## config.mk

```make
export PLATFORM = ihp-sg13g2
export DESIGN_NAME = cla_serial_alu_seq
export DESIGN_NICKNAME = d
export VERILOG_FILES = /design/src/rtl/cla_serial_alu_seq.sv
export SDC_FILE = /design/constraint.sdc
export NUM_CORES = 1
export LEC_CHECK = 0
export ABC_AREA = 1
export BUFFER_PORTS_ARGS = -buffer_cell sg13g2_buf_4
export CORE_MARGIN = 20
export CORE_UTILIZATION = 49
export CTS_CLUSTER_SIZE = 5
export DETAILED_ROUTE_END_ITERATION = 6
export HOLD_SLACK_MARGIN = 0.06
export PLACE_DENSITY = 0.76
export RECOVER_POWER = 100
export SLEW_MARGIN = 25
export SYNTH_ARGS = -nofsm -noshare
export SYNTH_HDL_FRONTEND = slang
export SYNTH_SLANG_ARGS = --single-unit
```

## constraint.sdc

```tcl
create_clock -name i_clk -period 2.1 [get_ports i_clk]
set_input_delay 0.315 -clock i_clk [delete_from_list [all_inputs] [get_ports i_clk]]
set_output_delay 0.315 -clock i_clk [all_outputs]
set_load 0.05 [all_outputs]
```

## src/rtl/cla_serial_alu_seq.sv

```systemverilog
`default_nettype none
// ============================================================================
// Module   : cla_serial_alu_seq
// Purpose  : Nibble-serial add/sub/compare on one shared 4-bit CLA slice.
// Revision : 1.0 - initial release
// ============================================================================

module cla_4bit (
    input  logic [3:0] i_a,
    input  logic [3:0] i_b,
    input  logic       i_cin,
    output logic [3:0] o_s,
    output logic       o_cout
);
    logic [3:0] w_p;
    logic [3:0] w_g;
    logic [4:0] w_c;

    assign w_p = i_a ^ i_b;
    assign w_g = i_a & i_b;

    // Fully expanded lookahead: every carry depends only on p/g and cin.
    assign w_c[0] = i_cin;
    assign w_c[1] = w_g[0] | (w_p[0] & i_cin);
    assign w_c[2] = w_g[1] | (w_p[1] & w_g[0]) | (w_p[1] & w_p[0] & i_cin);
    assign w_c[3] = w_g[2] | (w_p[2] & w_g[1]) | (w_p[2] & w_p[1] & w_g[0])
                  | (w_p[2] & w_p[1] & w_p[0] & i_cin);
    assign w_c[4] = w_g[3] | (w_p[3] & w_g[2]) | (w_p[3] & w_p[2] & w_g[1])
                  | (w_p[3] & w_p[2] & w_p[1] & w_g[0])
                  | (w_p[3] & w_p[2] & w_p[1] & w_p[0] & i_cin);

    assign o_s    = w_p ^ w_c[3:0];
    assign o_cout = w_c[4];
endmodule

module cla_serial_alu_seq #(
    parameter int WIDTH = 32
) (
    input  logic             i_clk,
    input  logic             i_rst_n,
    input  logic             i_start,
    input  logic [WIDTH-1:0] i_a,
    input  logic [WIDTH-1:0] i_b,
    input  logic             i_sub,
    output logic             o_busy,
    output logic             o_done,
    output logic [WIDTH-1:0] o_sum,
    output logic             o_cout,
    output logic             o_ovf,
    output logic             o_eq,
    output logic             o_lt,
    output logic             o_ltu
);
    localparam int NSLICE = WIDTH / 4;
    localparam int IDXW   = $clog2(NSLICE);
    localparam logic [IDXW-1:0] LAST_IDX = IDXW'(NSLICE - 1);

    localparam logic [1:0] S_IDLE = 2'd0;
    localparam logic [1:0] S_RUN  = 2'd1;
    localparam logic [1:0] S_DONE = 2'd2;

    logic [1:0]       r_state;
    logic [IDXW-1:0]  r_idx;
    logic             r_carry;
    logic [WIDTH-1:0] r_a;
    logic [WIDTH-1:0] r_b;

    logic [3:0]       w_a_nib;
    logic [3:0]       w_b_nib;
    logic [3:0]       w_s;
    logic             w_cout;
    logic [WIDTH-1:0] w_final_sum;
    logic             w_ovf;

    assign w_a_nib = r_a[4*r_idx +: 4];
    assign w_b_nib = r_b[4*r_idx +: 4];

    cla_4bit u_slice (
        .i_a    (w_a_nib),
        .i_b    (w_b_nib),
        .i_cin  (r_carry),
        .o_s    (w_s),
        .o_cout (w_cout)
    );

    // Flags are taken on the last pass, when the top nibble is still on the slice.
    assign w_final_sum = {w_s, o_sum[WIDTH-5:0]};
    assign w_ovf       = (r_a[WIDTH-1] == r_b[WIDTH-1]) & (w_s[3] != r_a[WIDTH-1]);

    assign o_busy = (r_state == S_RUN);
    assign o_done = (r_state == S_DONE);

    always_ff @(posedge i_clk) begin
        if (!i_rst_n) begin
            r_state <= S_IDLE;
            r_idx   <= '0;
            r_carry <= 1'b0;
            r_a     <= '0;
            r_b     <= '0;
            o_sum   <= '0;
            o_cout  <= 1'b0;
            o_ovf   <= 1'b0;
            o_eq    <= 1'b0;
            o_lt    <= 1'b0;
            o_ltu   <= 1'b0;
        end else begin
            case (r_state)
                S_IDLE, S_DONE: begin
                    if (i_start) begin
                        r_a     <= i_a;
                        r_b     <= i_sub ? ~i_b : i_b;
                        r_carry <= i_sub;
                        r_idx   <= '0;
                        o_sum   <= '0;
                        r_state <= S_RUN;
                    end else begin
                        r_state <= S_IDLE;
                    end
                end
                S_RUN: begin
                    o_sum[4*r_idx +: 4] <= w_s;
                    r_carry             <= w_cout;
                    if (r_idx == LAST_IDX) begin
                        r_idx   <= '0;
                        r_state <= S_DONE;
                        o_cout  <= w_cout;
                        o_ovf   <= w_ovf;
                        o_eq    <= ~|w_final_sum;
                        o_lt    <= w_s[3] ^ w_ovf;
                        o_ltu   <= ~w_cout;
                    end else begin
                        r_idx <= r_idx + 1'b1;
                    end
                end
                default: r_state <= S_IDLE;
            endcase
        end
    end
endmodule
`default_nettype wire
```

Word-level counts from Yosys, hierarchy flattened:

Cells that the tools add are included.

* shift operators: 4
* eq/ne operators: 7
* add/sub/neg operators: 2
* mux-type cells: 12
* bitwise gates (word level): 33
* reductions and logical operators: 8

Operators by type and width (count)
* $mux W32: 2
* $pmux W32 S2: 1
* $shiftx A32 B6 Y4: 2
* $neg A5 Y34: 1
* $shift A4 B34 Y32 const A: 1
* $shiftx A4 B34 Y32: 1
* $bwmux W32: 1
* $not A32 Y32: 1
* $reduce_or A32 Y1: 1
* $and A1 B1 Y1: 17
* $or A1 B1 Y1: 10
* $xor A4 B4 Y4: 2
* $mux W3: 2
* $pmux W3 S2: 1
* $reduce_and A2 Y1: 3
* $and A4 B4 Y4: 1
* $pmux W2 S2: 1
* $add A3 B1 Y3 const B: 1
* $eq A3 B3 Y1 const B: 1
* $eq A2 B1 Y1 const B: 1
* $eq A2 B2 Y1 const B: 1
* $logic_not A2 Y1: 1
* $mux W1: 2
* $mux W2: 1
* 10 further kinds: 10

* register bits after elaboration: 107
* output and inout port bits: 39
* input port bits: 68
* logic and storage cells: 77

Logic depth before layout (Yosys ltp):

Gate-level depths: netlist (run 1).

* depth after elaboration: 10
* mapped depth: 19
* mapped depth without buffers: 17

Cells and area by module:

From an unflattened synthesis (run 1), not the netlist that was laid out.

* cell total of the unflattened synthesis: 637
* area, all modules: 10133.0 sq um

Modules (own cells, without submodules)
* cla_serial_alu_seq: cells an instance 613, times used 1, area an instance 9893.5 sq um
* cla_4bit: cells an instance 24, times used 1, area an instance 239.5 sq um

Worst setup path after synthesis (run 1):

OpenSTA, ideal clock, no wires.

* path kind: reg2reg
* start: register r_idx[0]
* end: register o_sum[10]
* cell stages (with the launch flop): 15
* required time: 1.975 ns
* data arrival time: 1.420 ns
* buffers on the path: 2
* slack: 0.555 ns
* clock period less this slack: 1.545 ns
* cells stage by stage: dfrbpq_1 -> buf_16 -> nand2_2 -> buf_8 -> o21ai_1 -> nand2b_1 -> nand2_2 -> nand2_2 -> nand2_2 -> o21ai_1 -> xor2_1 -> inv_4 -> nor2_2 -> nand2_2 -> a21oi_2

* word-level cells in the longest chain between the ends: 10
* elaborated cells between the ends (all ways): 25
* classes of those cells: add/sub (1); shift (4); mux (2); bitwise (18)

RTL lines
* start, declared: RTL line 63 `logic [IDXW-1:0] r_idx;`
* start signal, assigned: RTL line 132 `r_idx <= r_idx + 1'b1;`
* $shiftx A32 B6 Y4 (on tied branches): RTL line 75, 76
* $xor A4 B4 Y4 or $and A4 B4 Y4 (tied branches): RTL line 19, 20
* $and A1 B1 Y1 (on tied branches): RTL line 26, 27
* $or A1 B1 Y1 (tied with other cells): RTL line 26 `assign w_c[3] = w_g[2] | (w_p[2] & w_g[1]) | (w_p[2] & w_p[1] & w_g[0])`
* $or A1 B1 Y1 or $and A1 B1 Y1 (tied branches): RTL line 26, 27
* $or A1 B1 Y1: RTL line 27 `| (w_p[2] & w_p[1] & w_p[0] & i_cin);`
* $xor A4 B4 Y4: RTL line 32 `assign o_s = w_p ^ w_c[3:0];`
* $shiftx A4 B34 Y32: RTL line 121 `o_sum[4*r_idx +: 4] <= w_s;`
* $bwmux W32 *: RTL line 121
* $pmux W32 S2 *: RTL line 107 `case (r_state)`
* end signal, assigned by index: RTL line 121
* end, declared: RTL line 47 `output logic [WIDTH-1:0] o_sum,`

Mark *: on every way between the ends. The rest lies on a longest branch, timed or not.
A chain may end at the register's enable or synchronous reset.

Worst setup path in the final report (run 1):

* start: register r_idx[0]
* end: register o_sum[26]

The elaborated chain is that of the path after synthesis.

==> impl_metrics.env, run 1 <==
export IMPL_run_status="complete, but fails checks"
export IMPL_failed_checks="max-fanout violations"
export IMPL_swShare_pct=18.6
export IMPL_cts_hold_fix_buffers=0
export IMPL_crit_path_max_fanout=8
export IMPL_core_region_area_um2=20300
export IMPL_postLayoutCellArea_um2=13100
export IMPL_hold_end="r_a[4]$_SDFFE_PN0P_"
export IMPL_reg2reg_slack_ps=200
export IMPL_die_area_um2=34400
export IMPL_tapcell_inserted=0
export IMPL_flow_area_growth_from_synthesis_pct=26.0
export IMPL_tritoncts_num_buffers=17
export IMPL_min_delay_start="i_a[4]"
export IMPL_net_count_of_the_finished_layout=973
export IMPL_number_of_warnings_issued_by_yosys=1
export IMPL_hpwlAfterDp_mm=17.8
export IMPL_hold_worst_slack_ps=225
export IMPL_report_final_slew_viol_count=0
export IMPL_slowest_cell_delay_on_critical_path_ps=280
export IMPL_first_iter_violations=231
export IMPL_floorplan_die_height_um=185
export IMPL_path_class="reg2reg"
export IMPL_rsz0062_at_grt="false"
export IMPL_synth_area_um2=10400
export IMPL_proportion_of_netlist_area_held_by_the_largest_area_contributor_pct=50.6
export IMPL_leakage_nw=527
export IMPL_period_minus_slack_ps=1900
export IMPL_synth_top_cells_by_area="dfrbpq_1 (51%), a21oi_1 (9.1%), o21ai_1 (6.7%)"
export IMPL_ys_seq_elements=107
export IMPL_ys_seq_area_share_pct=50.6
export IMPL_start_util_pct=51.1
export IMPL_worstPathArrival_ps=2070
export IMPL_die_width_um=185
export IMPL_cp_cell_sequence="nand2_2, buf_1, o21ai_1, nor2_1, nand2b_1, nand2_1, nand2_1, nand2_2, o21ai_1, xor2_1, inv_4, nor2_2, nand2_1, a21oi_2"
export IMPL_first_global_vias=5213
export IMPL_post_synth_top_area_cell="dfrbpq_1"
export IMPL_power_share_combinational_pct=10.5
export IMPL_grt_start_max_net_pins=17
export IMPL_detailroute_via_count=5035
export IMPL_postSynthCellCount=659
export IMPL_report_final_hold_viol_count=0
export IMPL_number_of_search_and_repair_iterations_in_the_first_detailed_routing_pass=4
export IMPL_global_route_wire_length_before_repair_mm=34.1
export IMPL_cts_repair_timing_setup_buffer_count=0
export IMPL_dr_wl_metal4_um=716
export IMPL_path_clk_slew_ps=30
export IMPL_critPathSlowestCell="dfrbpq_1"
export IMPL_clock_tree_from_tritoncts="built"
export IMPL_cts_root_buf="buf_8"
export IMPL_grt_antenna_before_repair=0
export IMPL_dpl_cell_area_um2=12600
export IMPL_metal3_length_mm=9.41
export IMPL_net_switching_power_figure_mw=0.974
export IMPL_route_detailed_drc=0
export IMPL_fin_util_pct=64.4
export IMPL_diodes=0
export IMPL_worst_slew_pin_slew_ps=287
export IMPL_worst_r2r_path_depth=14
export IMPL_layout_worst_path_cycle_share_pct=90.3
export IMPL_maxCapViolCount=0
export IMPL_clk_path_buf_depth=2
export IMPL_worst_setup_path_end_kind="register"
export IMPL_cts_sinks=107
export IMPL_clock_power_share_pct=32.9
export IMPL_htree_levels=4
export IMPL_layout_drive_gt1_share_pct=14.1
export IMPL_cellPowerDensity_nw_per_um2=401
export IMPL_syn_avg_cell_area_um2=15.7
export IMPL_drt_antenna_violating_nets=0
export IMPL_worstSetupStartpointType="register"
export IMPL_timing_critical_path_required_ps=2270
export IMPL_vdd_ir_drop_max_mv=9.06
export IMPL_power_report_internal_total_mw=4.26
export IMPL_place_congestion=0.530
export IMPL_max_fanout_violation_count=1
export IMPL_ios=107
export IMPL_regToRegStartpoint="r_idx[0]$_SDFFE_PN0P_"
export IMPL_cts_resized_gates=0
export IMPL_routedLengthmetal2_mm=11.6
export IMPL_capturing_point_of_the_worst_reg2reg_path="o_sum[26]$_SDFFE_PN0P_"
export IMPL_clock_latency_ps=300
export IMPL_post_drt_wl_per_cell_um=24.0
export IMPL_max_clock_freq_ghz=0.527
export IMPL_detail_route_wirelength_mm=21.8
export IMPL_fin_setup_tns_ps=0
export IMPL_final_setup_viol_count=0
export IMPL_clock_skew_final_ps=5.16
export IMPL_groute_usage_overall_pct=8.75
export IMPL_yosys_cell_types_count=33
export IMPL_numPortBuffers=106
export IMPL_number_of_vias_per_cell=5.55
export IMPL_globalRoute_totalOverflow=0
export IMPL_row_count=37
export IMPL_worst_slew_margin_rel_pct=88.6
export IMPL_hold_path_class="in2reg"
export IMPL_critical_path_top_cell_by_count="nand2_1"
export IMPL_min_path_cells=3
export IMPL_power_frac_seq_pct=56.6
-- power groups by stage --
stage / combinational (mW) / clock (mW) / sequential [mW]
finish: 0.549 / 1.72 / 2.96
global route: 0.608 / 1.82 / 2.97
CTS: 0.561 / 1.75 / 2.96
detailed placement: 0.557 / 0 / 2.99
global placement: 0.543 / 0 / 2.98
floorplan: 0.359 / 0 / 2.99
-- routing by layer --
metal   vias up  share of wire, %  track usage, %
Metal1     2661                 -               -
Metal2     2256                53            22.6
Metal3      118                43            13.4
Metal4        0               3.3          0.0527
Metal5        -                 0               0
-- critical path, delay by kind of cell (launching register included) --
kind | cells | cell delay (ps)
and+or+nand+nor | 8 | 530
xor gates and xnor gates | 1 | 260
AOI/OAI and AO/OA | 3 | 410
DFF | 1 | 280
buffers and inverters | 2 | 280
-- cells in the final DEF (no fill, tap or decap) --
| cell type | instances |
|---|---|
| a21oi_1 | 104 |
| xnor2_1 | 35 |
| dfrbpq_2 | 1 |
| inv_2 | 1 |
| nor3_1 | 11 |
| and4_1 | 1 |
| nor4_1 | 9 |
| nor2b_2 | 1 |
| nor2_2 | 10 |
| nand2b_1 | 5 |
| nand2_1 | 99 |
| nand2_2 | 18 |
| buf_16 | 16 |
| nor2b_1 | 9 |
| tiehi | 107 |
| buf_4 | 66 |
| o21ai_1 | 77 |
| buf_1 | 100 |
| xor2_1 | 2 |
| dfrbpq_1 | 106 |
| buf_8 | 1 |
| a221oi_1 | 4 |
| or2_1 | 1 |
| nand2b_2 | 2 |
| nand4_1 | 2 |
| inv_4 | 4 |
| inv_8 | 1 |
| a22oi_1 | 11 |
| nor2_1 | 29 |
| and2_1 | 2 |
| nand3_1 | 13 |
| inv_1 | 53 |
| a21oi_2 | 7 |
-- layout make-up --
class / count / area, µm²
Sequential cell: 107 / 5240
Tie cell: 107 / 777
Clock inverter: 5 / 27.2
Fill cell: 1048 / 7220
Timing Repair Buffer: 166 / 1680
Inverter: 54 / 330
Clock buffer: 17 / 749
Multi-Input combinational cell: 452 / 4240
-- cells by family after synthesis --
kind of cell | synth area share (%)
other | 0.0700
AO/OA/AOI/OAI | 18.5
flip-flops | 50.6
buffers and inverters | 8.18
XOR/XNOR | 5.18
AND/OR/NAND/NOR | 17.4
-- state kept, by name, summed over array words and instances, names as in the netlist, 2 cells and up --
signal   cells
o_sum       32
r_a         32
r_b         32
r_state      2
r_idx        3
-- how the worst max path moves through the flow --
stage | start | endpoint | cells past startpoint
2_1_floorplan | r_idx[0]$_SDFFE_PN0P_ | o_sum[10]$_SDFFE_PN0P_ | 14
3_3_place_gp | r_idx[1]$_SDFFE_PN0P_ | o_eq$_SDFFE_PN0P_ | 9
3_5_place_dp | r_idx[1]$_SDFFE_PN0P_ | o_sum[26]$_SDFFE_PN0P_ | 14
4_1_cts | r_idx[1]$_SDFFE_PN0P_ | o_sum[26]$_SDFFE_PN0P_ | 14
5_1_grt | r_idx[0]$_SDFFE_PN0P_ | o_sum[22]$_SDFFE_PN0P_ | 14
6_report | r_idx[0]$_SDFFE_PN0P_ | o_sum[26]$_SDFFE_PN0P_ | 14
-- through the flow --
step                      setup slack (ps)  std cells  power [mW]
after floorplan                        555        765        3.35
final                                  203        908        5.23
after detailed placement               165        886        3.54
after global routing                  38.1        908        5.40
after CTS                              158        908        5.28
after global placement                 210        886        3.53
-- synthesized netlist by cell type --
library cell and n:
buf_2 2, a21oi_1 104, nor4_1 9, buf_16 2, inv_4 4, a22oi_1 11, buf_1 32, inv_1 48
and2_1 2, dfrbpq_1 107, buf_8 5, and4_1 1, a21oi_2 7, xor2_1 2, xnor2_1 35, nand2b_2 2
o21ai_1 77, nor2_2 10, nand3_1 13, inv_2 1, nand2b_1 5, or2_1 1, nor2_1 29, nor2b_1 9
nor3_1 11, nand2_2 25, tiehi 1, inv_8 1, nand4_1 2, nor2b_2 1, nand2_1 92, buf_4 4
a221oi_1 4
No activity file was read; power rests on OpenSTA's default activity.
==> inputs of run 2 (changes only) <==
--- a/config.mk
+++ b/config.mk
@@ -5,14 +5,13 @@
 export SDC_FILE = /design/constraint.sdc
 export NUM_CORES = 1
 export LEC_CHECK = 0
-export ABC_AREA = 1
 export BUFFER_PORTS_ARGS = -buffer_cell sg13g2_buf_4
 export CORE_MARGIN = 20
 export CORE_UTILIZATION = 49
 export CTS_CLUSTER_SIZE = 5
 export DETAILED_ROUTE_END_ITERATION = 6
 export HOLD_SLACK_MARGIN = 0.06
-export PLACE_DENSITY = 0.76
+export PLACE_DENSITY = 0.77
 export RECOVER_POWER = 100
 export SLEW_MARGIN = 25
 export SYNTH_ARGS = -nofsm -noshare
==> run 2 against run 1 <==
  * The flow still finishes with violations (max-fanout violations)
  * Clock power hardly changed
  * Area after synthesis is 1.8% lower
  * Worst setup slack worse by 47 ps
  * Highest routed layer unchanged
==> impl_metrics.env, run 2 <==
export IMPL_run_status="complete, but fails checks"
export IMPL_failed_checks="max-fanout violations"
export IMPL_number_of_vias_per_cell=5.52
export IMPL_yosys_cell_types_count=32
export IMPL_maxCapViolCount=0
export IMPL_syn_avg_cell_area_um2=17.3
export IMPL_yosys_top_cells_count="dfrbpq_1 (107), nor2_1 (77), nand2_1 (72)"
export IMPL_layout_worst_path_cycle_share_pct=92.6
export IMPL_vdd_ir_drop_max_mv=4.91
export IMPL_post_drt_wl_per_cell_um=25.2
export IMPL_path_clk_slew_ps=30
export IMPL_place_congestion=0.546
export IMPL_worst_setup_path_end_kind="register"
export IMPL_share_of_the_synthesized_area_in_compound_gates_ao_oa_aoi_oai_pct=7.28
export IMPL_die_width_um=184
export IMPL_detailedPlace_worstSlack_ps=122
export IMPL_power_report_internal_total_mw=4.26
export IMPL_synth_main_ff_cell="dfrbpq_1"
export IMPL_proportion_of_netlist_area_held_by_the_largest_area_contributor_pct=51.5
export IMPL_hold_worst_slack_ps=187
export IMPL_stdcell_count=834
export IMPL_swShare_pct=17.3
export IMPL_first_global_vias=4840
export IMPL_period_minus_slack_ps=1940
export IMPL_numPortBuffers=106
export IMPL_detailroute_via_count=4601
export IMPL_timing_critical_path_required_ps=2280
export IMPL_worstPathArrival_ps=2130
export IMPL_final_setup_viol_count=0
export IMPL_hold_path_class="in2reg"
export IMPL_leakage_nw=524
export IMPL_grt_start_max_net_pins=17
export IMPL_largest_family_of_logic_cells_by_synthesized_area="simple AND/OR/NAND/NOR gates"
export IMPL_clk_path_buf_depth=2
export IMPL_grt_antenna_before_repair=0
export IMPL_path_class="reg2reg"
export IMPL_synth_area_um2=10200
export IMPL_layout_drive_gt1_share_pct=11.2
export IMPL_cellPowerDensity_nw_per_um2=397
export IMPL_crit_path_max_fanout=7
export IMPL_core_region_area_um2=20100
export IMPL_cts_sinks=107
export IMPL_ys_seq_area_share_pct=51.5
export IMPL_floorplan_die_height_um=184
export IMPL_post_synth_top_area_cell="dfrbpq_1"
export IMPL_first_iter_violations=206
export IMPL_yosys_area_share_xor_xnor_pct=5.85
export IMPL_power_share_combinational_pct=9.8
export IMPL_detail_route_wirelength_mm=21.0
export IMPL_postSynthCellCount=588
export IMPL_power_frac_seq_pct=56.7
export IMPL_drt_antenna_violating_nets=0
export IMPL_start_util_pct=50.7
export IMPL_rsz0062_at_grt="false"
export IMPL_globalRoute_totalOverflow=0
export IMPL_final_cell_mix="dfrbpq_1 (107), tiehi (107), buf_1 (100)"
export IMPL_report_final_slew_viol_count=0
export IMPL_clock_skew_final_ps=8.71
export IMPL_multiplexer_share_of_the_synthesized_area_pct=7.67
export IMPL_report_power_total_mw=5.15
export IMPL_report_final_hold_viol_count=0
export IMPL_flow_area_growth_from_synthesis_pct=27.7
export IMPL_number_of_warnings_issued_by_yosys=1
export IMPL_worstSetupStartpointType="register"
export IMPL_cts_root_buf="buf_8"
export IMPL_clock_power_share_pct=33.5
export IMPL_number_of_search_and_repair_iterations_in_the_first_detailed_routing_pass=4
export IMPL_global_route_wire_length_before_repair_mm=32.8
export IMPL_layout_top_registers="o_sum (32), r_a (32), r_b (32)"
export IMPL_max_clock_freq_ghz=0.514
export IMPL_ys_seq_elements=107
export IMPL_row_count=37
export IMPL_synth_most_common_cell="dfrbpq_1"
export IMPL_tritoncts_num_buffers=17
export IMPL_post_place_cells=810
export IMPL_ios=107
export IMPL_fin_setup_tns_ps=0
export IMPL_die_area_um2=33900
export IMPL_htree_levels=4
export IMPL_synth_top_cells_by_area="dfrbpq_1 (52%), mux4_1 (6.0%), nor2_1 (5.5%)"
export IMPL_diodes=0
export IMPL_hpwlAfterDp_mm=17.0
export IMPL_post_route_worst_setup_slack_ps=156
export IMPL_clock_tree_from_tritoncts="built"
export IMPL_groute_usage_overall_pct=8.47
export IMPL_worst_slew_margin_rel_pct=84.5
export IMPL_tapcell_inserted=0
export IMPL_net_count_of_the_finished_layout=899
export IMPL_worst_slew_pin_slew_ps=389
export IMPL_net_switching_power_figure_mw=0.891
export IMPL_clock_latency_ps=300
export IMPL_max_fanout_violation_count=1
export IMPL_reg2reg_slack_ps=160
export IMPL_synth_simple_gate_area_share_pct=22.6
export IMPL_route_detailed_drc=0
run 2: cell type report:
cell class | count | area (µm²)
timing repair buffer | 172 | 1770
clock buffer | 17 | 749
clock inverter | 5 | 27.2
fill | 992 | 7080
sequential | 107 | 5240
tie | 107 | 777
multi-input combinational | 424 | 4410
inverter | 2 | 10.9
run 2: critical path: stages, from the launching register on:
cell and delay [ps]:
dfrbpq_1 310, buf_1 210, mux4_1 260, mux2_2 160
a22oi_1 90, a21oi_1 110, o21ai_1 160, xnor2_1 150
buf_2 150, o21ai_1 120, and2_1 110
run 2: repair_timing:
action	in CTS	in global routing
gates resized for setup	0	0
setup endpoints to repair	0	7
hold buffers	0	0
setup buffers	0	2
run 2: cells by family (layout without fill, tap and decap cells):
family,count (synthesis),after routing
AO/OA/AOI/OAI,80,80
XOR/XNOR,41,41
buffers and inverters,56,196
flip-flops,107,107
multiplexers,25,25
other,1,107
AND/OR/NAND/NOR,278,278
run 2: power groups by stage:
stage / registers (mW) / logic (mW) / clock network [mW]
final: 2.92 / 0.506 / 1.73
after global routing: 2.93 / 0.557 / 1.82
after CTS: 2.92 / 0.506 / 1.75
after detailed placement: 2.95 / 0.502 / 0
after global placement: 2.95 / 0.488 / 0
after floorplan: 2.94 / 0.339 / 0
run 2: final timing paths:
path,from,endpoint,cells past startpoint
hold reg to reg,o_ovf$_SDFFE_PN0P_,o_ovf$_SDFFE_PN0P_,2
setup / recovery,r_idx[0]$_SDFFE_PN0P_,o_sum[23]$_SDFFE_PN0P_,10
hold / removal,i_a[2],r_a[2]$_SDFFE_PN0P_,3
setup reg to reg,r_idx[0]$_SDFFE_PN0P_,o_sum[23]$_SDFFE_PN0P_,10
run 2: layer usage:
metal	GRT usage, %	part of all wire, %	routed length [µm]	vias up
Metal1	-	-	-	2472
Metal2	21.9	54	11300	2023
Metal3	13.0	43	9060	106
Metal4	0.0536	3.2	665	0
Metal5	0	0	0	-
run 2: through the flow:
stage	util (%)	instance area, µm²
after floorplan	-	10900
after global placement	62.2	12500
after detailed placement	62.2	12500
after CTS	66.1	13300
after global routing	64.7	13000
final	64.7	13000
==> inputs of run 3 (changes only) <==
--- a/config.mk
+++ b/config.mk
@@ -12,7 +12,6 @@
 export DETAILED_ROUTE_END_ITERATION = 6
 export HOLD_SLACK_MARGIN = 0.06
 export PLACE_DENSITY = 0.77
-export RECOVER_POWER = 100
 export SLEW_MARGIN = 25
 export SYNTH_ARGS = -nofsm -noshare
 export SYNTH_HDL_FRONTEND = slang
==> run 3 against run 2 <==
  * The run still ends with max-fanout violations unresolved
  * Cell area is 2.2% higher
  * Wire length increased by 0.32%
  * Utilization rose by 1.5 points
  * Largest cell class unchanged
  * Global-route usage stayed put
  * Non-clock buffer count unchanged
  * Die area did not move
  * Clock skew barely moved
  * Hold slack worse by 0.98 ps
  * Sequential power hardly changed
  * Count of clock-buffer cells in the layout did not move
==> impl_metrics.env, run 3 (synthesized netlist as in run 2, its figures left out) <==
export IMPL_run_status="complete, but fails checks"
export IMPL_failed_checks="max-fanout violations"
export IMPL_cts_root_buf="buf_8"
export IMPL_globalRoute_totalOverflow=0
export IMPL_row_count=37
export IMPL_rsz0062_at_grt="false"
export IMPL_num_fill_cells=954
export IMPL_cellPowerDensity_nw_per_um2=389
export IMPL_route_detailed_drc=0
export IMPL_max_clock_freq_ghz=0.514
export IMPL_clock_skew_final_ps=8.45
export IMPL_report_final_hold_viol_count=0
export IMPL_routedLengthmetal2_mm=11.5
export IMPL_die_area_um2=33900
export IMPL_leakage_nw=518
export IMPL_grt_antenna_before_repair=0
export IMPL_metal3_length_mm=9.13
export IMPL_report_final_slew_viol_count=0
export IMPL_groute_usage_overall_pct=8.47
export IMPL_fin_setup_tns_ps=0
export IMPL_worst_setup_path_end_kind="register"
export IMPL_path_class="reg2reg"
export IMPL_post_drt_wl_per_cell_um=25.3
export IMPL_multi_input_area_um2=4420
export IMPL_detail_route_wirelength_mm=21.1
export IMPL_number_of_search_and_repair_iterations_in_the_first_detailed_routing_pass=4
export IMPL_worstSetupStartpointType="register"
export IMPL_timing_critical_path_required_ps=2290
export IMPL_path_clk_slew_ps=30
export IMPL_global_route_wire_length_before_repair_mm=32.8
export IMPL_period_minus_slack_ps=1950
export IMPL_final_setup_viol_count=0
export IMPL_diodes=0
export IMPL_layout_top_registers="o_sum (32), r_a (32), r_b (32)"
export IMPL_die_width_um=184
export IMPL_number_of_vias_per_cell=5.56
export IMPL_drt_antenna_violating_nets=0
export IMPL_grt_start_max_net_pins=17
export IMPL_clock_latency_ps=300
export IMPL_flow_area_growth_from_synthesis_pct=30.6
export IMPL_start_util_pct=50.7
export IMPL_net_count_of_the_finished_layout=899
export IMPL_hold_path_class="in2reg"
export IMPL_max_fanout_violation_count=1
export IMPL_worstPathArrival_ps=2130
export IMPL_worst_slew_pin_slew_ps=389
export IMPL_final_cell_mix="dfrbpq_1 (107), tiehi (107), buf_4 (106)"
export IMPL_core_region_area_um2=20100
export IMPL_layout_drive_gt1_share_pct=16.2
export IMPL_clock_tree_from_tritoncts="built"
export IMPL_htree_levels=4
export IMPL_crit_path_max_fanout=8
export IMPL_floorplan_die_height_um=184
export IMPL_layout_worst_path_cycle_share_pct=92.6
export IMPL_first_global_vias=4840
export IMPL_clk_path_buf_depth=2
export IMPL_numPortBuffers=106
export IMPL_reg2reg_slack_ps=150
export IMPL_fin_util_pct=66.2
export IMPL_dr_wl_metal4_um=503
export IMPL_final_seq_area_um2=5240
export IMPL_tapcell_inserted=0
export IMPL_vdd_ir_drop_max_mv=4.92
export IMPL_hpwlAfterDp_mm=17.0
export IMPL_maxCapViolCount=0
export IMPL_tritoncts_num_buffers=17
export IMPL_cts_sinks=107
export IMPL_detailroute_via_count=4634
export IMPL_worst_slew_margin_rel_pct=84.5
export IMPL_place_congestion=0.546
export IMPL_first_iter_violations=196
export IMPL_ios=107
[run 3: cell count changes in the layout (fill, tap and decap cells not counted)]
cell,delta
buf_1,-41
buf_4,+39
a21oi_1,-1
buf_2,+2
a21oi_2,+1
[run 3: worst max-delay path, stage by stage (launching register included)]
cell	delay, ps
dfrbpq_1	310
buf_8	160
mux4_1	230
mux2_2	160
o21ai_1	150
nand2_1	100
xnor2_1	320
buf_1	220
o21ai_1	100
and2_1	90
[run 3: where the power goes]
part	internal (mW)	switching [mW]	total, mW
registers	2.88	0.0452	2.92
clock network	1.15	0.578	1.73
logic	0.243	0.271	0.514
[run 3: layout make-up]
type | count | share of cell area [%]
Timing Repair Buffer | 172 | 15.5
Tie cell | 107 | 5.85
Clock buffer | 17 | 5.64
Inverter | 2 | 0.0820
Clock inverter | 5 | 0.205
Multi-Input combinational cell | 424 | 33.3
Sequential cell | 107 | 39.5
[run 3: path summary, 6_finish.rpt]
path                               from                      to  cells after the start
hold / removal                   i_a[7]     r_a[7]$_SDFFE_PN0P_                      3
setup reg to reg  r_idx[0]$_SDFFE_PN0P_  o_sum[13]$_SDFFE_PN0P_                      9
setup / recovery  r_idx[0]$_SDFFE_PN0P_  o_sum[13]$_SDFFE_PN0P_                      9
hold reg to reg      o_ovf$_SDFFE_PN0P_      o_ovf$_SDFFE_PN0P_                      2
[run 3: metrics by stage]
| step | cells | cell area [µm²] | setup WS, ps | hold WS, ps | power, mW |
|---|---|---|---|---|---|
| 5_1_grt | 834 | 13300 | 40.8 | 174 | 5.31 |
| 3_5_place_dp | 810 | 12500 | 122 | 292 | 3.45 |
| 4_1_cts | 832 | 13300 | 101 | 173 | 5.18 |
| 6_report | 834 | 13300 | 155 | 186 | 5.16 |
| 3_3_place_gp | 810 | 12500 | 202 | 289 | 3.43 |
| 2_1_floorplan | 694 | 10900 | 512 | 277 | 3.27 |
[run 3: timing repair]
action / CTS / global route
resized for setup: 0 / 0
setup endpoints to repair: 0 / 7
setup buffers: 0 / 2
hold buffers: 0 / 0
[run 3: per-layer routing]
metal	up-vias	GRT usage (%)	part of all wire [%]
Metal5	-	0	0
Metal4	0	0.0536	2.4
Metal3	100	13.0	43
Metal2	2061	21.9	54
Metal1	2473	-	-
